<file path="config.mk">
export PLATFORM = ihp-sg13g2
export DESIGN_NAME = c17_vector_sequencer
export DESIGN_NICKNAME = d
export VERILOG_FILES = /design/src/rtl/c17_vector_sequencer.sv
export SDC_FILE = /design/constraint.sdc
export NUM_CORES = 1
export LEC_CHECK = 0
export ABC_AREA = 1
export BUFFER_PORTS_ARGS = -buffer_cell sg13g2_buf_2
export CAP_MARGIN = 5
export CORE_MARGIN = 30
export CORE_UTILIZATION = 40
export DETAILED_ROUTE_END_ITERATION = 7
export PLACE_DENSITY = 0.73
export SYNTH_ARGS = -nofsm -noshare
export SYNTH_HDL_FRONTEND = slang
export SYNTH_SLANG_ARGS = --single-unit
</file>
<file path="constraint.sdc">
create_clock -name clk -period 4.4 [get_ports clk]
set_clock_uncertainty 0.2 [all_clocks]
set_input_delay 0.22 -clock clk [delete_from_list [all_inputs] [get_ports clk]]
set_output_delay 0.22 -clock clk [all_outputs]
set_load 0.005 [all_outputs]
</file>
<file path="src/rtl/c17_vector_sequencer.sv">
// Built-in test controller for the c17 block: applies counter or LFSR vectors,
// waits a settle time, compares O22/O23 with a golden model and logs failures.
module c17_vector_sequencer #(
  parameter int unsigned SETTLE_CYC = 2,
  parameter int unsigned CNT_W      = 8,
  parameter logic [4:0]  LFSR_SEED  = 5'h1F
) (
  input  logic             clk,
  input  logic             rst_n,
  input  logic             start,
  input  logic             abort,
  input  logic             mode,
  input  logic [5:0]       num_vec,
  output logic [4:0]       stim,
  input  logic [1:0]       resp,
  output logic             busy,
  output logic             done,
  output logic             pass,
  output logic [CNT_W-1:0] err_cnt,
  output logic [5:0]       vec_cnt,
  output logic             fail_valid,
  output logic [4:0]       fail_stim,
  output logic [1:0]       fail_resp
);

  localparam int unsigned SET_W = (SETTLE_CYC > 1) ? $clog2(SETTLE_CYC) : 1;
  localparam int unsigned VEC_W = 6;
  localparam logic [4:0]  SEED  = (LFSR_SEED == 5'd0) ? 5'h01 : LFSR_SEED;

  typedef enum logic [2:0] {
    S_IDLE,
    S_APPLY,
    S_SETTLE,
    S_CAPTURE,
    S_DONE
  } state_t;

  state_t             state_q, state_d;
  logic [4:0]         stim_q, stim_d;
  logic [4:0]         lfsr_q, lfsr_d;
  logic               mode_q, mode_d;
  logic [VEC_W-1:0]   n_q, n_d;
  logic [VEC_W-1:0]   vec_cnt_q, vec_cnt_d;
  logic [SET_W-1:0]   settle_q, settle_d;
  logic [CNT_W-1:0]   err_cnt_q, err_cnt_d;
  logic               busy_q, busy_d;
  logic               done_q, done_d;
  logic               pass_q, pass_d;
  logic               fail_valid_q, fail_valid_d;
  logic [4:0]         fail_stim_q, fail_stim_d;
  logic [1:0]         fail_resp_q, fail_resp_d;

  // Reference c17 netlist built from two-input NANDs; returns {O23, O22}.
  function automatic logic [1:0] c17_golden(input logic [4:0] v);
    logic a, b, c, d;
    a = ~(v[0] & v[2]);
    b = ~(v[2] & v[3]);
    c = ~(v[1] & b);
    d = ~(b & v[4]);
    return {~(c & d), ~(a & c)};
  endfunction

  always_comb begin
    state_d      = state_q;
    stim_d       = stim_q;
    lfsr_d       = lfsr_q;
    mode_d       = mode_q;
    n_d          = n_q;
    vec_cnt_d    = vec_cnt_q;
    settle_d     = settle_q;
    err_cnt_d    = err_cnt_q;
    pass_d       = pass_q;
    fail_valid_d = fail_valid_q;
    fail_stim_d  = fail_stim_q;
    fail_resp_d  = fail_resp_q;

    // Abort returns to idle but keeps the result registers for readout.
    if (abort && (state_q != S_IDLE)) begin
      state_d = S_IDLE;
      stim_d  = 5'd0;
    end else begin
      case (state_q)
        S_IDLE: begin
          if (start && !abort) begin
            mode_d       = mode;
            n_d          = ((num_vec == 6'd0) || (num_vec > 6'd32)) ? 6'd32 : num_vec;
            vec_cnt_d    = '0;
            err_cnt_d    = '0;
            pass_d       = 1'b0;
            fail_valid_d = 1'b0;
            fail_stim_d  = 5'd0;
            fail_resp_d  = 2'd0;
            lfsr_d       = SEED;
            state_d      = S_APPLY;
          end
        end
        S_APPLY: begin
          stim_d   = mode_q ? lfsr_q : vec_cnt_q[4:0];
          settle_d = SET_W'(SETTLE_CYC - 1);
          state_d  = S_SETTLE;
        end
        S_SETTLE: begin
          if (settle_q == '0) begin
            state_d = S_CAPTURE;
          end else begin
            settle_d = settle_q - SET_W'(1);
          end
        end
        S_CAPTURE: begin
          if (resp != c17_golden(stim_q)) begin
            if (err_cnt_q != '1) begin
              err_cnt_d = err_cnt_q + CNT_W'(1);
            end
            if (!fail_valid_q) begin
              fail_valid_d = 1'b1;
              fail_stim_d  = stim_q;
              fail_resp_d  = resp;
            end
          end
          vec_cnt_d = vec_cnt_q + VEC_W'(1);
          // Fibonacci LFSR for x^5 + x^3 + 1.
          lfsr_d    = {lfsr_q[3:0], lfsr_q[4] ^ lfsr_q[2]};
          state_d   = (vec_cnt_d == n_q) ? S_DONE : S_APPLY;
        end
        S_DONE: begin
          pass_d  = (err_cnt_q == '0);
          stim_d  = 5'd0;
          state_d = S_IDLE;
        end
        default: begin
          state_d = S_IDLE;
          stim_d  = 5'd0;
        end
      endcase
    end

    busy_d = (state_d == S_APPLY) || (state_d == S_SETTLE) || (state_d == S_CAPTURE);
    done_d = (state_d == S_DONE);
  end

  always_ff @(posedge clk or negedge rst_n) begin
    if (!rst_n) begin
      state_q      <= S_IDLE;
      stim_q       <= 5'd0;
      lfsr_q       <= SEED;
      mode_q       <= 1'b0;
      n_q          <= '0;
      vec_cnt_q    <= '0;
      settle_q     <= '0;
      err_cnt_q    <= '0;
      busy_q       <= 1'b0;
      done_q       <= 1'b0;
      pass_q       <= 1'b0;
      fail_valid_q <= 1'b0;
      fail_stim_q  <= 5'd0;
      fail_resp_q  <= 2'd0;
    end else begin
      state_q      <= state_d;
      stim_q       <= stim_d;
      lfsr_q       <= lfsr_d;
      mode_q       <= mode_d;
      n_q          <= n_d;
      vec_cnt_q    <= vec_cnt_d;
      settle_q     <= settle_d;
      err_cnt_q    <= err_cnt_d;
      busy_q       <= busy_d;
      done_q       <= done_d;
      pass_q       <= pass_d;
      fail_valid_q <= fail_valid_d;
      fail_stim_q  <= fail_stim_d;
      fail_resp_q  <= fail_resp_d;
    end
  end

  assign stim       = stim_q;
  assign busy       = busy_q;
  assign done       = done_q;
  assign pass       = pass_q;
  assign err_cnt    = err_cnt_q;
  assign vec_cnt    = vec_cnt_q;
  assign fail_valid = fail_valid_q;
  assign fail_stim  = fail_stim_q;
  assign fail_resp  = fail_resp_q;

endmodule

</file>
==> impl_metrics.toml, run 1 <==
[outcome]
outcome = "finished, final reports clean"

[timing]
hold_violations = 0
worst_pin_slew_ns = 0.4996
fin_crit_sh_pct = 40.42
setup_violations = 0
post-route-min-period_ns = 1.779
grt_setup_unrepaired = "false"
fin_tns_setup_ns = 0
fmax_mhz = 562.3
drv_fanout = 0
layout_setup_ws_ns = 2.621
maxSlewViolCount = 0
slew_headroom_pct = 80.08

[final_layout]
final_util_pct = 48.56
fillers = 579
antenna_cells = 0
nets = 362
final_common_cell = "nand2_1"
final_area_sq_mm = 0.004834
final_cell_mix = "nand2_1 (66), dfrbpq_1 (45), buf_2 (42)"
drive_gt1_share_pct = 19.14
area_growth_syn_to_layout_pct = 16.69

[setup_path]
cp.arrival_ns = 1.68
startpoint_type = "flip-flop"
crit_family = "simple AND/OR/NAND/NOR gates"
critical_path_depth = 10
critPathKind = "reg2reg"
worst-path-max-fanout = 8
critPathSlowestCell = "dfrbpq_1"
critical_path.cell_chain = "nor3_2 > inv_1 > nor2_2 > nor2_2 > inv_4 > nand2_2 > a21oi_2 > buf_1 > nand2_1 > o21ai_1"
setup.worst_path.end_class = "flip-flop"
critical_path_buf_inv_count = 3
critical_path.most_common_cell = "nor2_2"
max_stage_delay_ns = 0.25
required_ns = 4.30
ff2ff_path_depth = 10

[routing]
wl_mm = 8.185
routed_via_density = 5.560
drtPass1Iterations = 4
wl_per_cell_um = 23.39
drt_iter0_drc = 94
route.vias.total = 1946
drc_errors = 0
ant_nets = 0

[flow_run]
cap_violations = 0

[placement]
dp_hpwl_mm = 6.516
place_ws_ns = 2.650
place_area_sq_mm = 0.004556
io_buffers = 42
gp_congestion = 0.5273

[yosys]
synth_fp_nets = 293
ys_seq_area_share_pct = 53.22
synth_comb_area_leader = "simple AND/OR/NAND/NOR gates"
synthMuxAreaShare_pct = 0.8760
synth_simple_gate_area_share_pct = 24.79
synth_area_per_cell_sq_um = 14.79
netlist_instances = 280
synth_top_cell_area_share_pct = 53.22
yosysTopAreaCell = "dfrbpq_1"
synthesis.area_sq_mm = 0.004142
ys_types = 25
synth_seq_cells = 45
ys_warn_count = 1
synthTopCellsByArea = "dfrbpq_1 (53%), nand2_1 (12%), o21ai_1 (8.8%), inv_1 (4.7%), nor2_1 (3.5%)"
synthXorXnorAreaFrac_pct = 1.752
synth-compound-area-share_pct = 12.00

[floorplan]
die-area_sq_mm = 0.02617
core-area_sq_mm = 0.009954
start_util_pct = 41.62
rows = 26
io_pins = 43
taps = 0
die_w_um = 161.8
die_h_um = 161.8

[global_route]
grt_pass1_wl_mm = 12.72
metal3_usage_pct = 7.935
grt-busiest-layer = "Metal2"
grt_usage_pct = 4.344
grt_max_degree = 9
antenna_found_initial = 0
overflow = 0
metal4_usage_pct = 0
grt_pass1_vias = 2006
grt_util_metal2_pct = 9.585

[clock_tree]
cts.reportedPaths.clkPinSlew_ns = 0.05
clock_path_buffers = 2
clock_sinks = 45
clk_root_buffer_cell = "buf_4"
cts_setup_buffers = 0
clock_latency_ns = 0.23
cts_buffers = 9
cts_tree = "done"
h-tree-depth = 3

[power_and_ir_drop]
total_power_mw = 1.129
p_leak_nw = 343.6
ir_drop_v = 0.001972
powerDensity_mw_per_mm2 = 233.5

[min_path]
holdPathStages = 3
hp-class = "in2reg"
## per-stage QoR
stage	hold WS (ns)	cells
after floorplan	0.07500	280
after global placement	0.07595	330
after detailed placement	0.07994	330
after CTS	0.006161	350
after global routing	0.004954	350
final	0.02080	350
## sequential cells by signal, summed over array words and instances (netlist names)
register    count
lfsr_q          5
busy            1
settle_q        1
fail_stim       5
pass            1
vec_cnt         6
n_q             6
state_q         2
err_cnt         8
fail_resp       2
fail_valid      1
mode_q          1
stim            5
done            1
## cell usage after synthesis
cell type  number
buf_2           1
nor3_1          7
buf_1           3
dfrbpq_1       45
a22oi_1         1
xnor2_1         1
buf_8           1
buf_4           1
a21oi_1        12
nor2_1         20
mux2_1          2
nor3_2          1
xor2_1          4
nor4_1          2
nand2_1        66
nand2_2         5
o21ai_1        40
nor2_2          4
inv_4           1
a21oi_2         1
nand2b_1        5
nand4_1         2
nand3_1        15
inv_1          36
inv_2           4
## logic make-up (layout without fill, tap and decap cells)
kind of cell    after synthesis  in the layout
compound gates               54             54
xor+xnor                      5              5
buf+inv                      47            117
flops                        45             45
mux                           2              2
simple gates                127            127
## where the power goes
part	internal [mW]	switching, mW
Combinational	0.101	0.150
Clock	0.0772	0.0907
Sequential	0.666	0.0439
## path summary, 6_finish.rpt
| kind | start | endpoint | slack, ns |
|---|---|---|---|
| min in group asynchronous | rst_n | vec_cnt[5]$_DFFE_PN0P_ | 0.36 |
| max | done$_DFF_PN0_ | err_cnt[3]$_DFFE_PN0P_ | 2.62 |
| max in group asynchronous | rst_n | err_cnt[5]$_DFFE_PN0P_ | 3.13 |
| min reg2reg | fail_resp[1]$_DFFE_PN0P_ | fail_resp[1]$_DFFE_PN0P_ | 0.09 |
| max reg2reg | done$_DFF_PN0_ | err_cnt[3]$_DFFE_PN0P_ | 2.62 |
| min | num_vec[1] | n_q[1]$_DFFE_PN0P_ | 0.02 |
## cell type report
class                   instances  area (sq um)  share of cell area, %
multi-input cells             188          1633                  33.78
flip-flops and latches         45          2205                  45.61
clock inverters                 3         16.33                 0.3378
clock buffers                   9         130.6                  2.703
repair buffers                 64         613.3                  12.69
inverters                      41         235.9                  4.880
## worst register-to-register path: stages (launching register included)
cell and delay, ns:
dfrbpq_1 0.25, nor3_2 0.20, inv_1 0.18, nor2_2 0.15, nor2_2 0.08, inv_4 0.04, nand2_2 0.07, a21oi_2 0.13
buf_1 0.21, nand2_1 0.09, o21ai_1 0.04
## per-layer routing
layer   vias up  wire (um)
Metal4        0        108
Metal1     1072          -
Metal3       17       4061
Metal5        -          0
Metal2      857       4016
## repair_timing
action / 4_1_cts / 5_1_grt
resized for setup: 0 / 0
endpoints found under the hold margin: 10 / 0
setup endpoints to repair: 0 / 0
hold buffers: 8 / 0
No activity file was read; power rests on OpenSTA's default activity.
==> inputs of run 2 (changes only) <==
clock period = 1.65 ns   (was 4.4 ns; I/O delays follow)
==> run 2 against run 1 <==
Worst hold slack got worse by 0.0062 ns. Die area stayed put. Non-clock buffer count increased by 15. Final area increased by 3.1%. Clock power grew to 2.6 times the previous value. Global-route usage hardly changed. Sequential power increased to 2.7 times the previous value. Clock-buffer cell count unchanged. Via count increased by 3.2%.
==> impl_metrics.toml, run 2 (synthesis gave the netlist of run 1 again) <==
[setup_path]
worst-path-max-fanout = 6
setup.worst_path.end_class = "flip-flop"
startpoint_type = "flip-flop"
required_ns = 1.55
critPathKind = "reg2reg"
cp.arrival_ns = 1.43

[power_and_ir_drop]
powerDensity_mw_per_mm2 = 606.4
p_leak_nw = 332.7
ir_drop_v = 0.005889

[floorplan]
die_w_um = 161.8
io_pins = 43
start_util_pct = 41.62
die-area_sq_mm = 0.02617
rows = 26
die_h_um = 161.8
core-area_sq_mm = 0.009954
taps = 0

[placement]
gp_congestion = 0.5325
placedCellCount = 337
io_buffers = 42
dp_hpwl_mm = 6.644

[timing]
grt_setup_unrepaired = "false"
maxSlewViolCount = 0
post-route-min-period_ns = 1.533
fin_crit_sh_pct = 92.90
fin_tns_setup_ns = 0
slew_headroom_pct = 84.13
hold_violations = 0
setup_violations = 0
fmax_mhz = 652.3
worst_pin_slew_ns = 0.3979
drv_fanout = 0

[final_layout]
nets = 377
largest_register_ffs = 8
layout.cells.non_filler = 365
final_common_cell = "nand2_1"
regArea_sq_mm = 0.002206
area_growth_syn_to_layout_pct = 20.32
multiInputGateArea_sq_mm = 0.001637
final_cell_mix = "nand2_1 (66), dfrbpq_1 (44), buf_2 (42)"
drive_gt1_share_pct = 18.90
fillers = 593
antenna_cells = 0

[global_route]
grt_usage_pct = 4.366
grt_pass1_vias = 2032
overflow = 0
grt_pass1_wl_mm = 12.80
grt_max_degree = 9
antenna_found_initial = 0

[routing]
wl_per_cell_um = 22.66
drt_iter0_drc = 82
ant_nets = 0
drtPass1Iterations = 4
drc_errors = 0
route.vias.total = 2009
routed_via_density = 5.504
wl_mm = 8.270

[min_path]
hp-class = "in2reg"

[clock_tree]
clk_root_buffer_cell = "buf_4"
cts_tree = "done"
cts_buffers = 9
h-tree-depth = 3
clock_path_buffers = 2
clock_latency_ns = 0.23
cts.reportedPaths.clkPinSlew_ns = 0.05
clock_sinks = 45

[flow_run]
cap_violations = 0

[outcome]
outcome = "finished, final reports clean"
[run 2: cell count changes in the layout (fill, tap and decap cells not counted)]
cell / delta
dlygate4sd3_1: +4
dfrbpq_1: -1
buf_1: +11
nor2_1: -1
dfrbpq_2: +1
nor2_2: +1
[run 2: layer usage]
metal	up-vias	wire (um)	GRT usage (%)
Metal1	1104	-	-
Metal2	872	4089	9.912
Metal3	33	3988	7.694
Metal4	0	191	0.08619
Metal5	-	0	0
[run 2: timing repair]
item | in CTS | in global routing
hold buffers | 12 | 0
hold endpoints to repair | 21 | 0
endpoints found under the setup margin | 0 | 6
resized for setup | 0 | 2
setup buffers | 0 | 4
[run 2: critical path: stages, from the launching register on]
cell      delay, ns
dfrbpq_1       0.24
nand2_1        0.09
nor2_1         0.12
nand2_1        0.10
nor2_1         0.12
nand2_1        0.10
nor2_2         0.11
a21oi_2        0.11
buf_1          0.12
o21ai_1        0.10
[run 2: metrics by stage]
stage | worst slack, ns | total power, mW | hold slack (ns) | utilization (%) | instance area (sq um)
after floorplan | 0.2306 | 2.335 | -0.02049 | - | 4142
after CTS | 0.02853 | 3.039 | 0.01688 | 49.73 | 4950
after global routing | 0.004888 | 3.181 | 0.03168 | 50.07 | 4984
after global placement | 0.1223 | 2.556 | 0.06211 | 46.28 | 4607
after detailed placement | 0.03111 | 2.578 | 0.07065 | 46.28 | 4607
final | 0.1171 | 3.023 | 0.01459 | 50.07 | 4984
[run 2: cell type report]
class | count | area share [%]
clock buffer | 9 | 2.621
sequential | 45 | 44.27
timing repair buffer | 79 | 15.22
inverter | 41 | 4.732
clock inverter | 3 | 0.3276
multi-input combinational | 188 | 32.84
[run 2: where the power goes]
part	switching, mW	internal, mW
Clock	0.237	0.206
Sequential	0.116	1.78
Combinational	0.395	0.290
[run 2: final timing paths]
| kind | to | from | depth (start not counted) | slack, ns |
|---|---|---|---|---|
| worst min-delay path | n_q[1]$_DFFE_PN0P_ | start | 4 | 0.01 |
| worst max register to register | err_cnt[4]$_DFFE_PN0P_ | err_cnt[0]$_DFFE_PN0P_ | 9 | 0.12 |
| worst min register to register | fail_resp[1]$_DFFE_PN0P_ | fail_resp[1]$_DFFE_PN0P_ | 2 | 0.09 |
| min in group asynchronous | busy$_DFF_PN0_ | rst_n | 2 | 0.26 |
| worst max-delay path | err_cnt[4]$_DFFE_PN0P_ | err_cnt[0]$_DFFE_PN0P_ | 9 | 0.12 |
| max in group asynchronous | stim[0]$_DFFE_PN0P_ | rst_n | 4 | 0.60 |
==> inputs of run 3 (changes only) <==
BUFFER_PORTS_ARGS = unset   (was -buffer_cell sg13g2_buf_2)
CORE_ASPECT_RATIO = 0.75   (was unset)
DONT_BUFFER_PORTS = 1   (was unset)
PLACE_DENSITY = 0.68   (was 0.73)
==> run 3 against run 2 <==
The flow now finishes with violations (fanout limit). First-iteration DRC count decreased by 35%. Final area down 7.0%. Sequential power about the same. Critical path depth shrank 1. Clock-buffer cell count is the same. Core utilization shrank 4.6 points. Non-clock buffer count fell by 47. Final cell count fell by 13%. Flip-flop and latch count did not move. Power decreased by 1.4%. Largest cell class unchanged. Largest power group unchanged.
==> impl_metrics.toml, run 3 (synthesis gave the netlist of run 1 again) <==
[flow_run]
cap_violations = 0

[setup_path]
setup.worst_path.end_class = "flip-flop"
startpoint_type = "primary input"
required_ns = 1.56
ff2ff_path_depth = 9
critPathKind = "in2reg"
r2r_end = "n_q[5]$_DFFE_PN0P_"
ff2ff_setup_slack_ns = 0.11
r2r_start = "state_q[0]$_DFF_PN0_"
worst-path-max-fanout = 6
cp.arrival_ns = 1.46

[final_layout]
final_cell_mix = "nand2_1 (66), dfrbpq_1 (43), o21ai_1 (40)"
final_common_cell = "nand2_1"
largest_register_ffs = 8
antenna_cells = 0
area_growth_syn_to_layout_pct = 11.87
nets = 330
drive_gt1_share_pct = 10.69

[global_route]
grt_pass1_vias = 1841
overflow = 0
grt_max_degree = 46
grt_pass1_wl_mm = 12.41
antenna_found_initial = 0
grt_usage_pct = 4.232

[routing]
wl_mm = 8.166
drtPass1Iterations = 4
routed_via_density = 5.855
drt_iter0_drc = 53
wl_per_cell_um = 25.68
ant_nets = 0
drc_errors = 0
route.vias.total = 1862

[timing]
maxSlewViolCount = 0
drv_fanout = 1
slew_headroom_pct = 81.92
setup_violations = 0
worst_pin_slew_ns = 0.4534
post-route-min-period_ns = 1.550
grt_setup_unrepaired = "false"
hold_violations = 0
fin_tns_setup_ns = 0
fmax_mhz = 645.2
fin_crit_sh_pct = 93.93

[power_and_ir_drop]
powerDensity_mw_per_mm2 = 643.2
total_power_mw = 2.980
p_leak_nw = 363.0
ir_drop_v = 0.004532

[floorplan]
start_util_pct = 40.68
die-area_sq_mm = 0.02629
taps = 0
rows = 23
io_pins = 43
core-area_sq_mm = 0.01018
die_h_um = 148.1
die_w_um = 177.5

[placement]
gp_congestion = 0.5198
dp_hpwl_mm = 6.253
io_buffers = 0

[outcome]
violations = "fanout limit"
outcome = "complete, but fails checks"

[clock_tree]
cts_tree = "done"
clock_path_buffers = 2
clock_latency_ns = 0.23
cts.reportedPaths.clkPinSlew_ns = 0.04
h-tree-depth = 3
clock_sinks = 45
clk_root_buffer_cell = "buf_4"
cts_buffers = 9

[min_path]
min_to = "fail_valid$_DFFE_PN0P_"
worstHoldStart = "resp[0]"
holdPathStages = 4
hp-class = "in2reg"
## run 3: worst max-delay path, cell delays in order
cell and delay (ns):
dlygate4sd3_1 0.46, inv_1 0.08, nand3_1 0.12, buf_2 0.14, a21oi_2 0.10, o21ai_1 0.06
o21ai_1 0.04, dlygate4sd3_1 0.38
## run 3: routing by layer
layer   track usage (%)  vias to the layer above  routed length [um]  share of wire [%]
Metal1                -                     1009                   -                  -
Metal2            9.275                      828                3910                 48
Metal3            7.783                       25                4155                 51
Metal4                0                        0                 100                1.2
Metal5                0                        -                   0                  0
## run 3: worst max path at each step
stage                                start                      to  slack (ns)
CTS                   state_q[0]$_DFF_PN0_      n_q[5]$_DFFE_PN0P_        0.01
global placement    err_cnt[2]$_DFFE_PN0P_  err_cnt[4]$_DFFE_PN0P_        0.09
floorplan             state_q[0]$_DFF_PN0_  err_cnt[4]$_DFFE_PN0P_        0.23
finish                               abort      n_q[5]$_DFFE_PN0P_        0.10
detailed placement  err_cnt[2]$_DFFE_PN0P_  err_cnt[4]$_DFFE_PN0P_        0.06
global route          state_q[0]$_DFF_PN0_      n_q[5]$_DFFE_PN0P_       0.009
## run 3: where the power goes
part           switching [mW]  internal, mW  total, mW
clock network           0.236         0.206      0.442
registers               0.121          1.78       1.90
logic                   0.384         0.254      0.638
total                   0.740          2.24       2.98
## run 3: cell type report
cell class | count | area [sq um]
sequential | 45 | 2208
clock buffer | 9 | 130.6
fill | 630 | 5548
timing repair buffer | 32 | 401.0
inverter | 41 | 235.9
clock inverter | 3 | 16.33
multi-input combinational | 188 | 1642
## run 3: timing repair
action                                  CTS  global route
endpoints found under the setup margin    0             5
setup buffers                             0             2
endpoints found under the hold margin    74            45
resized for setup                         0             7
hold buffers                             12             2
## run 3: stage by stage
stage          hold slack [ns]  utilization, %  setup WS, ns  area [sq um]  cells
2_1_floorplan         -0.02049               -        0.2306          4142    280
3_5_place_dp         -0.001533           41.18       0.06306          4193    290
6_report               0.01478           45.51        0.1001          4634    318
5_1_grt                0.03937           45.51      0.008696          4634    318
4_1_cts                -0.2274           44.55       0.01094          4536    314
3_3_place_gp         -0.004354           41.18       0.09166          4193    290
